<file path="src/rtl/mux_serializer_ctrl_if.sv">
// Handshake and mux-side bus of the 8:1 parallel-to-serial front end.
// master = upstream/word source side, slave = the serializer itself.
interface mux_serializer_ctrl_if;
    logic [7:0] din;
    logic       din_valid;
    logic       din_ready;
    logic [7:0] data_q;
    logic [2:0] sel;
    logic       sout;
    logic       sout_valid;
    logic       sout_first;
    logic       sout_last;
    logic       busy;

    modport master (
        output din, din_valid,
        input  din_ready, data_q, sel, sout, sout_valid, sout_first, sout_last, busy
    );

    modport slave (
        input  din, din_valid,
        output din_ready, data_q, sel, sout, sout_valid, sout_first, sout_last, busy
    );
endinterface

</file>
<file path="src/rtl/mux_serializer_ctrl.sv">
// Parallel-to-serial front end for the 8:1 mux: holds a word on data_q and steps sel 0..7.
// Optional even-parity cycle after bit 7 when SERIALIZER_PARITY_EN is defined.
module mux_serializer_ctrl #(
    parameter int unsigned GAP_CYCLES = 0
) (
    input  logic                  clk,
    input  logic                  rst,
    mux_serializer_ctrl_if.slave  ser
);
    typedef enum logic [1:0] {
        ST_IDLE  = 2'd0,
        ST_SHIFT = 2'd1,
        ST_PAR   = 2'd2,
        ST_GAP   = 2'd3
    } state_t;

    localparam bit         BACK_TO_BACK = (GAP_CYCLES == 0);
    localparam state_t     ST_DONE      = (GAP_CYCLES > 0) ? ST_GAP : ST_IDLE;
    localparam logic [3:0] GAP_LOAD     = (GAP_CYCLES > 0) ? 4'(GAP_CYCLES - 1) : 4'd0;

    state_t     state;
    state_t     state_nxt;
    logic [7:0] data_r;
    logic [2:0] sel_r;
    logic [3:0] gap_cnt;
    logic       last_cycle;
    logic       ready;
    logic       accept;
    logic       shifting;

    always_ff @(posedge clk) begin
        if (rst) state <= ST_IDLE;
        else     state <= state_nxt;
    end

    // Shared decode: ready during the last serial cycle enables a bubble-free reload.
    always_comb begin
`ifdef SERIALIZER_PARITY_EN
        last_cycle = (state == ST_PAR);
`else
        last_cycle = (state == ST_SHIFT) && (sel_r == 3'd7);
`endif
        ready  = !rst && ((state == ST_IDLE) || (BACK_TO_BACK && last_cycle));
        accept = ser.din_valid && ready;
    end

    always_comb begin
        state_nxt = state;
        case (state)
            ST_IDLE:  if (accept) state_nxt = ST_SHIFT;
            ST_SHIFT: begin
                if (sel_r == 3'd7) begin
`ifdef SERIALIZER_PARITY_EN
                    state_nxt = ST_PAR;
`else
                    state_nxt = accept ? ST_SHIFT : ST_DONE;
`endif
                end
            end
            ST_PAR:   state_nxt = accept ? ST_SHIFT : ST_DONE;
            ST_GAP:   if (gap_cnt == '0) state_nxt = ST_IDLE;
            default:  state_nxt = ST_IDLE;
        endcase
    end

    // sel only wraps through a load; it parks at 7 until the next word.
    always_ff @(posedge clk) begin
        if (rst) begin
            data_r  <= '0;
            sel_r   <= '0;
            gap_cnt <= '0;
        end else begin
            if (accept) begin
                data_r <= ser.din;
                sel_r  <= '0;
            end else if ((state == ST_SHIFT) && (sel_r != 3'd7)) begin
                sel_r <= sel_r + 3'd1;
            end

            if (state != ST_GAP)     gap_cnt <= GAP_LOAD;
            else if (gap_cnt != '0)  gap_cnt <= gap_cnt - 4'd1;
        end
    end

    always_comb begin
        shifting       = !rst && ((state == ST_SHIFT) || (state == ST_PAR));
        ser.din_ready  = ready;
        ser.sout_valid = shifting;
        ser.sout_first = !rst && (state == ST_SHIFT) && (sel_r == 3'd0);
        ser.sout_last  = !rst && last_cycle;
        ser.busy       = !rst && (state != ST_IDLE);
        ser.sout       = 1'b0;
        if (shifting) ser.sout = (state == ST_PAR) ? ^data_r : data_r[sel_r];
    end

    assign ser.data_q = data_r;
    assign ser.sel    = sel_r;
endmodule

</file>
<file path="src/flat_wrapper.sv">
// flat-port wrapper written by rule: the top's interface ports become plain ports
module mux_serializer_ctrl_flat 
#(
    parameter int unsigned GAP_CYCLES = 0
)
  (clk, rst, ser_din, ser_din_valid, ser_din_ready, ser_data_q, ser_sel, ser_sout, ser_sout_valid, ser_sout_first, ser_sout_last, ser_busy);
  mux_serializer_ctrl_if ser_i ();
  input  logic clk;
  input  logic rst;
  input wire logic [$bits(ser_i.din)-1:0] ser_din;
  input wire logic [$bits(ser_i.din_valid)-1:0] ser_din_valid;
  output wire logic [$bits(ser_i.din_ready)-1:0] ser_din_ready;
  output wire logic [$bits(ser_i.data_q)-1:0] ser_data_q;
  output wire logic [$bits(ser_i.sel)-1:0] ser_sel;
  output wire logic [$bits(ser_i.sout)-1:0] ser_sout;
  output wire logic [$bits(ser_i.sout_valid)-1:0] ser_sout_valid;
  output wire logic [$bits(ser_i.sout_first)-1:0] ser_sout_first;
  output wire logic [$bits(ser_i.sout_last)-1:0] ser_sout_last;
  output wire logic [$bits(ser_i.busy)-1:0] ser_busy;
  assign ser_i.din = ser_din;
  assign ser_i.din_valid = ser_din_valid;
  assign ser_din_ready = ser_i.din_ready;
  assign ser_data_q = ser_i.data_q;
  assign ser_sel = ser_i.sel;
  assign ser_sout = ser_i.sout;
  assign ser_sout_valid = ser_i.sout_valid;
  assign ser_sout_first = ser_i.sout_first;
  assign ser_sout_last = ser_i.sout_last;
  assign ser_busy = ser_i.busy;
  mux_serializer_ctrl #(.GAP_CYCLES(GAP_CYCLES)) u_core (.clk(clk), .rst(rst), .ser(ser_i));
endmodule
</file>
<file path="config.mk">
export PLATFORM = ihp-sg13g2
export DESIGN_NAME = mux_serializer_ctrl_flat
export DESIGN_NICKNAME = d
export VERILOG_FILES = /design/src/rtl/mux_serializer_ctrl_if.sv /design/src/rtl/mux_serializer_ctrl.sv /design/src/flat_wrapper.sv
export SDC_FILE = /design/constraint.sdc
export NUM_CORES = 1
export LEC_CHECK = 0
export ABC_AREA = 1
export BUFFER_PORTS_ARGS = -buffer_cell sg13g2_buf_4
export CAP_MARGIN = 15
export CORE_AREA = 25 25 88 91
export CTS_BUF_LIST = sg13g2_buf_2
export DETAILED_ROUTE_END_ITERATION = 6
export DIE_AREA = 0 0 113 116
export HOLD_SLACK_MARGIN = 0.03
export PLACE_DENSITY = 0.55
export SETUP_SLACK_MARGIN = 0.15
export SLEW_MARGIN = 10
export SYNTH_ARGS = -nofsm -noshare
export SYNTH_HDL_FRONTEND = slang
export SYNTH_SLANG_ARGS = --single-unit
</file>
<file path="constraint.sdc">
create_clock -name clk -period 1.3 [get_ports clk]
set_clock_uncertainty 0.15 [all_clocks]
set_input_delay 0 -clock clk [delete_from_list [all_inputs] [get_ports clk]]
set_output_delay 0 -clock clk [all_outputs]
set_load 0.01 [all_outputs]
</file>
==> metrics.txt, run 1 <==
CP delay by family, top simple AND/OR/NAND/NOR gates; Synth Instances 84; max-slew violation count 0; top cells by area in the synthesized netlist dfrbpq_1 (50%), nand2_1 (17%), nand3_1 (8.4%); Slew @ Worst Pin 0.158 ns; RSZ-0062 raised after global routing yes; Row Count 17; Startpoint Class flip-flop; wire length per cell 20.1 um; Metal3 WL 1290 um; HP Class reg2reg; final setup fails 0; Iter 0 DRT Violations 65; routed length on Metal4 56 um; DR vias 692; most frequent cell after synthesis nand2_1; wire length on Metal2 1600 um; CTS tree built; Root Buffer buf_2; max-fanout violation count 0; DRC Markers 0; final RePlAce weighted congestion 0.491; ratio of cells with drive above 1 in the final layout 31.3%; DIE AREA 0.0131 mm2; Max rail drop VDD 0.00246 V; fin worst setup slack 0.218 ns; clock buffer count from CTS 3; critical path endpoint category primary output; Crit path largest cell delay 0.22 ns; share of the synthesized area in the top cell type 49.6%; Hold Crit Start u_core.ser.data_q[2]; antenna viol nets, final 0; Detailed Place HPWL 2250 um; FMAX 924 MHz; Post-layout nets 160; Global Route Usage Sum 3.12%; synthesis-to-layout area growth 67.2%; Port Buffers 27; mapped cell area 0.00118 mm2; die width 113 um; Synth Warn # 1; Detailed Routing Iterations Pass 1 2; Reg2Reg Capture Point u_core.ser.data_q[5]; FF-to-FF setup slack 0.22 ns; FILL cells 246; DR vias/cell 4.71; Crit Path Max Fanout 4; status completed; setup_tns 0 ns; Top FF cell, synth dfrbpq_1; Req. time, crit path 1.15 ns; Clock transition at path regs 0.07 ns; Crit path depth 9; I/O pin count 28; most frequent cells after synthesis nand2_1 (27), dfrbpq_1 (12), nand3_1 (11); max cap viols 0; Yosys top cell by area dfrbpq_1; CP arrival 0.93 ns; Register-to-Register Path Depth 7; syn avg cell area 14.1 um2; first-pass GRT wire length 4490 um; Hold Slack 0.164 ns; H-tree depth 1; vias in the first global route 695; pin count of the biggest net entering global routing 9; initial antenna violation count 0; Ant. Diodes 0; Initial Util 29.5%; Power Density 394 mW/mm2; most used cell, CP nand2_1; crit share post-route 83.3%; sequential element share of the synthesized area 49.6%; leakage 140 nW; core footprint 0.00401 mm2; CTS sink cnt 12; clock latency on the worst-skew pair 0.17 ns; Fin. Hold Viols 0; Final Util 49.4%; Slew headroom 93.7%; Max Root-Sink Buffers 2; number of synthesized register bits 12; highest routed layer Metal4; reg-to-reg startpoint u_core.ser.sel[1]; crit path max-delay cell type dfrbpq_2; Period minus WS final 1.08 ns; hold path endpoint u_core.ser.data_q[2]; total power 0.780 mW; Worst Setup Path Type reg2out; grt ovf 0; post-synthesis cell type count 16; tap cells 0; final wirelength 2950 um; chip height 116 um; hold path depth 2; DP Worst Slack 0.159 ns; worst-path cell chain buf_8 -> nor2_2 -> nand2_1 -> nand2_1 -> nor2b_1 -> nand2_1 -> nand2_1 -> nor2b_2 -> buf_4; Buf/Inv on CP 2
## worst max-delay path by stage
stage	from	to	slack, ns
floorplan	u_core.ser.sel[0]	u_core.ser.data_q[0]	0.27
global placement	u_core.ser.sel[1]	u_core.ser.data_q[0]	0.19
detailed placement	u_core.ser.sel[1]	u_core.ser.data_q[4]	0.16
CTS	u_core.ser.sel[0]	ser_sout	0.13
global route	u_core.ser.sel[1]	ser_din_ready	0.13
finish	u_core.ser.sel[0]	ser_sout	0.22
## tightest hold or removal path, cell delays in order, from the launching register on
cell	delay (ns)
dfrbpq_1	0.21
nand2_1	0.04
nand2_1	0.04
## final cells by class
type	instances	area, um2	area share, %
clock buffers	3	27.2	1.37
repair buffers	53	706	35.6
inverters	9	49.0	2.47
tie cells	12	87.1	4.40
multi-input cells	58	517	26.1
flip-flops and latches	12	595	30.0
## logic make-up (layout without fill, tap and decap cells)
kind of cell              Yosys count  in the layout  share of synthesized area (%)
and+or+nand+nor                    49             49                           32.9
buffers and inverters              13             65                           8.58
DFF                                12             12                           49.6
AOI/OAI and AO/OA                   8              8                           7.04
other                               1             12                          0.613
xor gates and xnor gates            1              1                           1.23
## cell usage in the layout, fill, tap and decap left out, types with 3 or more instances in the layout
cell type / n
buf_4: 27
buf_1: 13
buf_2: 4
dlygate4sd3_1: 10
nor2b_1: 3
nand3_1: 11
nor2_2: 3
a21oi_1: 5
nand2_1: 26
dfrbpq_1: 8
inv_1: 9
tiehi: 12
dfrbpq_2: 4
## registers in the layout (all words and copies together), names as in the netlist
name	cells
u_core.ser.sel	3
u_core.state	1
u_core.ser.data_q	8
## power breakdown
part           total [mW]  internal (mW)  switching (mW)
registers           0.531          0.520          0.0114
logic               0.128         0.0767          0.0512
clock network       0.121         0.0463          0.0744
## metrics by stage
step / area, um2 / instances
after floorplan: 1260 / 95
after global placement: 1630 / 122
after detailed placement: 1630 / 122
after CTS: 1850 / 137
after global routing: 1980 / 147
final: 1980 / 147
## metal layers
metal / up-vias / track usage [%]
Metal5: - / 0
Metal4: 0 / 0
Metal3: 15 / 4.93
Metal2: 290 / 7.81
Metal1: 387 / -
## timing repair
item | CTS | global route
gates resized for setup | 4 | 12
hold endpoints to repair | 12 | 0
pin swaps | 1 | 2
hold buffers | 10 | 0
endpoints found under the setup margin | 10 | 13
setup buffers | 2 | 10
Note: power is estimated with default switching activity, not from simulation.
==> run 2, diff against run 1 <==
- ABC_AREA: 1 -> 0
- PLACE_DENSITY: 0.55 -> 0.59
- clock period: 1.3 -> 1.1 ns (I/O delays scaled with it)
==> run 2 against run 1 <==
- combinational power is 48% higher
- total power is 22% higher
- die area stayed put
- via count is 9.1% lower
- non-clock buffer count is 3 lower
- worst hold slack worse by 0.13 ns
- design area is 7.0% higher
- register-to-register slack worse by 0.12 ns
- sequential power is 18% higher
- core utilization is 3.4 points higher
- wire length is 0.71% lower
- cell count is 9.5% lower
- critical path type unchanged
- largest power group unchanged
- highest routed layer unchanged
==> metrics.txt, run 2 <==
status completed; CTS tree built; post-synthesis compound-gate area fraction 16.6% (+9.6 points); Max Root-Sink Buffers 2 (unchanged); crit path max-delay cell type dfrbpq_2; wire length per cell 22.0 um (+9.7%); RSZ-0062 raised after global routing yes; share of the synthesized area in the top cell type 44.9% (-4.7 points); most frequent cell after synthesis dfrbpq_1; Synth Warn # 1 (unchanged); Simple-Gate Fraction of Synth Area 20.5% (-12 points); most used cell, CP buf_8; Worst Setup Path Type reg2out; Global Route Usage Sum 3.20% (+0.086 points); Power Density 450 mW/mm2 (+14%); grt ovf 0 (unchanged); antenna viol nets, final 0 (unchanged); CTS sink cnt 12 (unchanged); chip height 116 um (unchanged); Req. time, crit path 0.95 ns (-0.20 ns); DR vias 629 (-9.1%); Iter 0 DRT Violations 42 (-35%); Slew headroom 91.9% (-1.8 points); Fin. Hold Viols 0 (unchanged); max cap viols 0 (unchanged); fin area 0.00212 mm2 (+7.0%); CP delay by family, top flip-flops; worst-path cell chain buf_8 -> mux4_1 -> nand2b_1 -> a21oi_2 -> buf_8; largest family of logic cells by synthesized area simple AND/OR/NAND/NOR gates; wire length on Metal2 1580 um (-1.4%); DIE AREA 0.0131 mm2 (unchanged); tap cells 0 (unchanged); first-pass GRT wire length 4610 um (+2.7%); Ant. Diodes 0 (unchanged); Initial Util 32.6% (+3.1 points); HP Class in2reg; cell area after placement 0.00171 mm2 (+4.8%); ratio of cells with drive above 1 in the final layout 55.6% (+24 points); sequential element share of the synthesized area 44.9% (-4.7 points); Port Buffers 27 (unchanged); DRC Markers 0 (unchanged); Top FF cell, synth dfrbpq_1; final RePlAce weighted congestion 0.521 (+6.2%); Slew @ Worst Pin 0.203 ns (+0.0455 ns); Max rail drop VDD 0.00326 V (+32%); Period minus WS final 1.05 ns; vias in the first global route 700 (+0.72%); final wirelength 2930 um (-0.71%); Startpoint Class flip-flop; mapped cell area 0.00131 mm2 (+10%); Detailed Place HPWL 2260 um (+0.38%); DP Worst Slack 0.0640 ns (-0.0951 ns); fin worst setup slack 0.0523 ns (-0.165 ns); critical path endpoint category primary output; post-synthesis xor/xnor area fraction 1.11% (-0.12 points); setup_tns 0 ns (unchanged); Buf/Inv on CP 2 (unchanged); Synth Instances 75 (-11%); commonest non-fill, non-tap cell in the layout buf_4; Root Buffer buf_2; Row Count 17 (unchanged); FILL cells 237 (-3.7%); Crit Path Max Fanout 4 (unchanged); crit share post-route 95.2%; initial antenna violation count 0 (unchanged); Final Util 52.9% (+3.4 points); DR vias/cell 4.73 (+0.46%); Detailed Routing Iterations Pass 1 4 (+2); Largest register FFs 8 (unchanged); FMAX 954 MHz; most frequent cells in the layout buf_4 (26), nand2_2 (17), tiehi (12); max-fanout violation count 0 (unchanged); Metal3 WL 1340 um (+3.6%); syn avg cell area 17.4 um2 (+24%); most frequent cells after synthesis dfrbpq_1 (12), nand2_1 (10), a21oi_2 (9); routed length on Metal4 10 um (-82%); mux share of post-synthesis cell area 5.83% (+5.8 points); die width 113 um (unchanged); post-synthesis cell type count 22 (+6); core footprint 0.00401 mm2 (unchanged); CP arrival 0.90 ns (-0.03 ns); H-tree depth 1 (unchanged); Crit path largest cell delay 0.21 ns (about the same); I/O pin count 28 (unchanged); top cells by area in the synthesized netlist dfrbpq_1 (45%), a21oi_2 (10%), nand2_2 (6.7%); clock buffer count from CTS 3 (unchanged); Post-layout nets 146 (-8.8%); max-slew violation count 0 (unchanged); Yosys top cell by area dfrbpq_1; leakage 135 nW (-3.8%); number of synthesized register bits 12 (unchanged); Clock transition at path regs 0.07 ns (about the same); clock latency on the worst-skew pair 0.16 ns (about the same); final setup fails 0 (unchanged); pin count of the biggest net entering global routing 9 (unchanged); synthesis-to-layout area growth 62.0%
## run 2: cell count changes after synthesis, moves of 2 or more
cell      delta
mux4_1       +2
nor2b_1      -3
nand2b_1     +2
inv_1        -5
nand3_1     -10
nand2_1     -17
a21oi_2      +7
nand2_2      +7
## run 2: kinds of logic (layout without fill, tap and decap cells)
kind of cell    count (synthesis)  after routing
other cells                     1             12
buf+inv                        10             57
simple gates                   31             31
compound gates                 18             18
flops                          12             12
xor+xnor                        1              1
mux                             2              2
## run 2: tightest hold or removal path, stage by stage
cell and delay (ns):
buf_4 0.07, buf_1 0.17, a21oi_2 0.05
## run 2: metrics by stage
stage / hold slack, ns / std cells / total power, mW
4_1_cts: 0.0352 / 132 / 0.953
3_3_place_gp: 0.0123 / 113 / 0.771
2_1_floorplan: -0.100 / 86 / 0.717
3_5_place_dp: 0.0126 / 113 / 0.771
5_1_grt: 0.0421 / 133 / 0.993
6_report: 0.0327 / 133 / 0.954
## run 2: what timing repair did
| action | in CTS | in global routing |
|---|---|---|
| pin swaps | 10 | 14 |
| endpoints found under the setup margin | 17 | 18 |
| hold endpoints to repair | 12 | 0 |
| setup buffers | 6 | 1 |
| hold buffers | 10 | 0 |
| gates resized for setup | 19 | 13 |
## run 2: worst paths after layout
check	startpoint	end	slack, ns	cells past startpoint
worst min register to register	u_core.ser.data_q[7]	u_core.ser.data_q[7]	0.18	2
worst max-delay path	u_core.ser.sel[0]	ser_sout	0.05	5
worst max register to register	u_core.ser.sel[0]	u_core.ser.data_q[2]	0.10	4
worst min-delay path	rst	u_core.ser.data_q[7]	0.03	3
## run 2: metal layers
layer / vias to the layer above / share of wire (%) / track usage, %
Metal5: - / 0 / 0
Metal3: 4 / 46 / 5.38
Metal1: 365 / - / -
Metal4: 0 / 0.34 / 0
Metal2: 260 / 54 / 7.63
## run 2: power by group
part	internal [mW]	switching, mW
combinational	0.113	0.0759
sequential	0.613	0.0124
clock	0.0546	0.0850
## run 2: final cells by class
cell class	count	area [um2]	share of cell area, %
clock buffer	3	27.2	1.28
sequential	12	595	28.1
multi-input combinational	52	642	30.3
tie	12	87.1	4.11
inverter	4	23.6	1.11
timing repair buffer	50	744	35.1
==> run 3, diff against run 2 <==
- ABC_AREA: 0 -> 1
- PLACE_DENSITY: 0.59 -> 0.55
==> run 3 against run 2 <==
- clock power up 14%
- design area up 3.9%
- total power up 2.7%
- worst hold slack better by 0.074 ns
- critical path depth up 4
- wire length up 10%
- critical endpoint unchanged
==> metrics.txt, run 3 (synthesis results as in run 1) <==
DR vias/cell 4.70 (-0.63%); max-slew violation count 0 (unchanged); Max Root-Sink Buffers 2 (unchanged); wire length on Metal2 1870 um (+19%); FMAX 931 MHz (-2.4%); Clock transition at path regs 0.06 ns (about the same); commonest non-fill, non-tap cell in the layout buf_4; setup_tns 0 ns (unchanged); combinational share of power 19.5% (-0.3 points); multi-input logic area 557 um2 (-13%); Root Buffer buf_2; Clock Power Share 16.4% (+1.8 points); FF-to-FF setup slack 0.08 ns (-0.02 ns); H-tree depth 1 (unchanged); cell area after placement 0.00168 mm2 (-1.9%); initial antenna violation count 0 (unchanged); Port Buffers 27 (unchanged); highest routed layer Metal4; pin count of the biggest net entering global routing 9 (unchanged); Metal3 WL 1310 um (-2.3%); chip height 116 um (unchanged); Max rail drop VDD 0.00277 V (-15%); vias in the first global route 789 (+13%); cell-internal power 0.803 mW (+2.9%); Detailed Routing Iterations Pass 1 4 (unchanged); max cap viols 0 (unchanged); most frequent cells in the layout buf_4 (22), nand2_1 (16), nand2_2 (12), buf_2 (12), tiehi (12); RSZ-0062 raised after global routing yes; routed length on Metal4 50 um (+400%); CTS sink cnt 12 (unchanged); final setup fails 0 (unchanged); Seq pwr share 64.1% (-1.4 points); Final Util 54.9% (+2.1 points); Initial Util 29.5% (-3.1 points); final wirelength 3230 um (+10%); Startpoint Class flip-flop; I/O pin count 28 (unchanged); core footprint 0.00401 mm2 (unchanged); Detailed Place HPWL 2360 um (+4.8%); Row Count 17 (unchanged); clock buffer count from CTS 3 (unchanged); ratio of cells with drive above 1 in the final layout 47.1% (-8.6 points); post-placement cell count 127 (+12%); Crit Path Max Fanout 4 (unchanged); Ant. Diodes 0 (unchanged); synthesis-to-layout area growth 85.9%; die width 113 um (unchanged); fin area 0.00220 mm2 (+3.9%); antenna viol nets, final 0 (unchanged); DR vias 719 (+14%); FILL cells 237 (unchanged); clock latency on the worst-skew pair 0.17 ns (about the same); DIE AREA 0.0131 mm2 (unchanged); Slew headroom 93.9% (+2.0 points); leakage 130 nW (-3.5%); switching share of power 18.0% (-0.14 points); Global Route Usage Sum 3.48% (+0.27 points); crit share post-route 97.6% (+2.4 points); Req. time, crit path 0.95 ns (about the same); Fin. Hold Viols 0 (unchanged); Register Area 593 um2 (-0.30%); Worst Setup Path Type reg2out; Iter 0 DRT Violations 28 (-33%); final RePlAce weighted congestion 0.507 (-2.9%); wire length per cell 21.1 um (-4.1%); DRC Markers 0 (unchanged); critical path endpoint category primary output; Power Density 445 mW/mm2 (-1.2%); CP arrival 0.92 ns (+0.02 ns); Largest register FFs 8 (unchanged); fin cells 153 (+15%); Slew @ Worst Pin 0.153 ns (-0.0499 ns); first-pass GRT wire length 4950 um (+7.3%); grt ovf 0 (unchanged); HP Class in2out; Psw 0.177 mW (+1.9%); CTS tree built; max-fanout violation count 0 (unchanged); tap cells 0 (unchanged); Period minus WS final 1.07 ns (+0.0262 ns); Post-layout nets 165 (+13%); status completed
## run 3: cell count changes in the layout (fill, tap and decap cells not counted), sizes merged, moves of 2 or more
cell and change:
nor2b +3, a21oi -8, mux4 -2, nand3 +10, nand2b -2, nand2 +10
inv +5, buf +9
## run 3: through the flow
step / hold WS, ns / total power, mW / setup slack, ns
final: 0.106 / 0.980 / 0.0261
after global routing: 0.133 / 1.02 / -0.0782
after CTS: 0.130 / 0.965 / 0.0173
after detailed placement: 0.00231 / 0.758 / 0.0502
after global placement: 0.000355 / 0.757 / 0.0639
after floorplan: -0.102 / 0.693 / 0.0838
## run 3: layout make-up
class	instances	share of cell area (%)
clock buffers	4	1.65
inverters	9	2.88
multi-input cells	58	25.3
flip-flops and latches	12	26.9
tie cells	12	3.95
repair buffers	58	39.3
## run 3: repair_timing
item / CTS / global route
pin swaps: 12 / 5
setup buffers: 8 / 4
hold endpoints to repair: 12 / 0
cloned: 0 / 0
hold buffers: 10 / 0
resized for setup: 22 / 24
setup endpoints to repair: 17 / 18
## run 3: path summary, 6_finish.rpt
path,startpoint,end,depth (start not counted)
max,u_core.ser.sel[1],ser_sout,9
min,rst,ser_sout_first,5
max reg2reg,u_core.ser.sel[1],u_core.ser.data_q[3],6
min reg2reg,u_core.ser.data_q[3],u_core.ser.data_q[3],2
## run 3: power by group through the flow
stage,sequential [mW],clock (mW),combinational (mW)
5_1_grt,0.629,0.186,0.208
4_1_cts,0.626,0.171,0.168
3_3_place_gp,0.638,0,0.119
2_1_floorplan,0.638,0,0.0549
6_report,0.628,0.160,0.191
3_5_place_dp,0.638,0,0.120
## run 3: layer usage
layer / vias to the layer above / GRT usage, %
Metal1: 401 / -
Metal2: 305 / 9.00
Metal3: 13 / 5.26
Metal4: 0 / 0
Metal5: - / 0
## run 3: worst max-delay path, stage by stage, from the launching register on
cell and delay (ns):
dfrbpq_2 0.22, buf_8 0.09, inv_4 0.03, nor2_2 0.06
nand2_2 0.05, nand2_2 0.03, nor2b_1 0.04, nand2_1 0.04
nor2b_2 0.12, buf_8 0.08
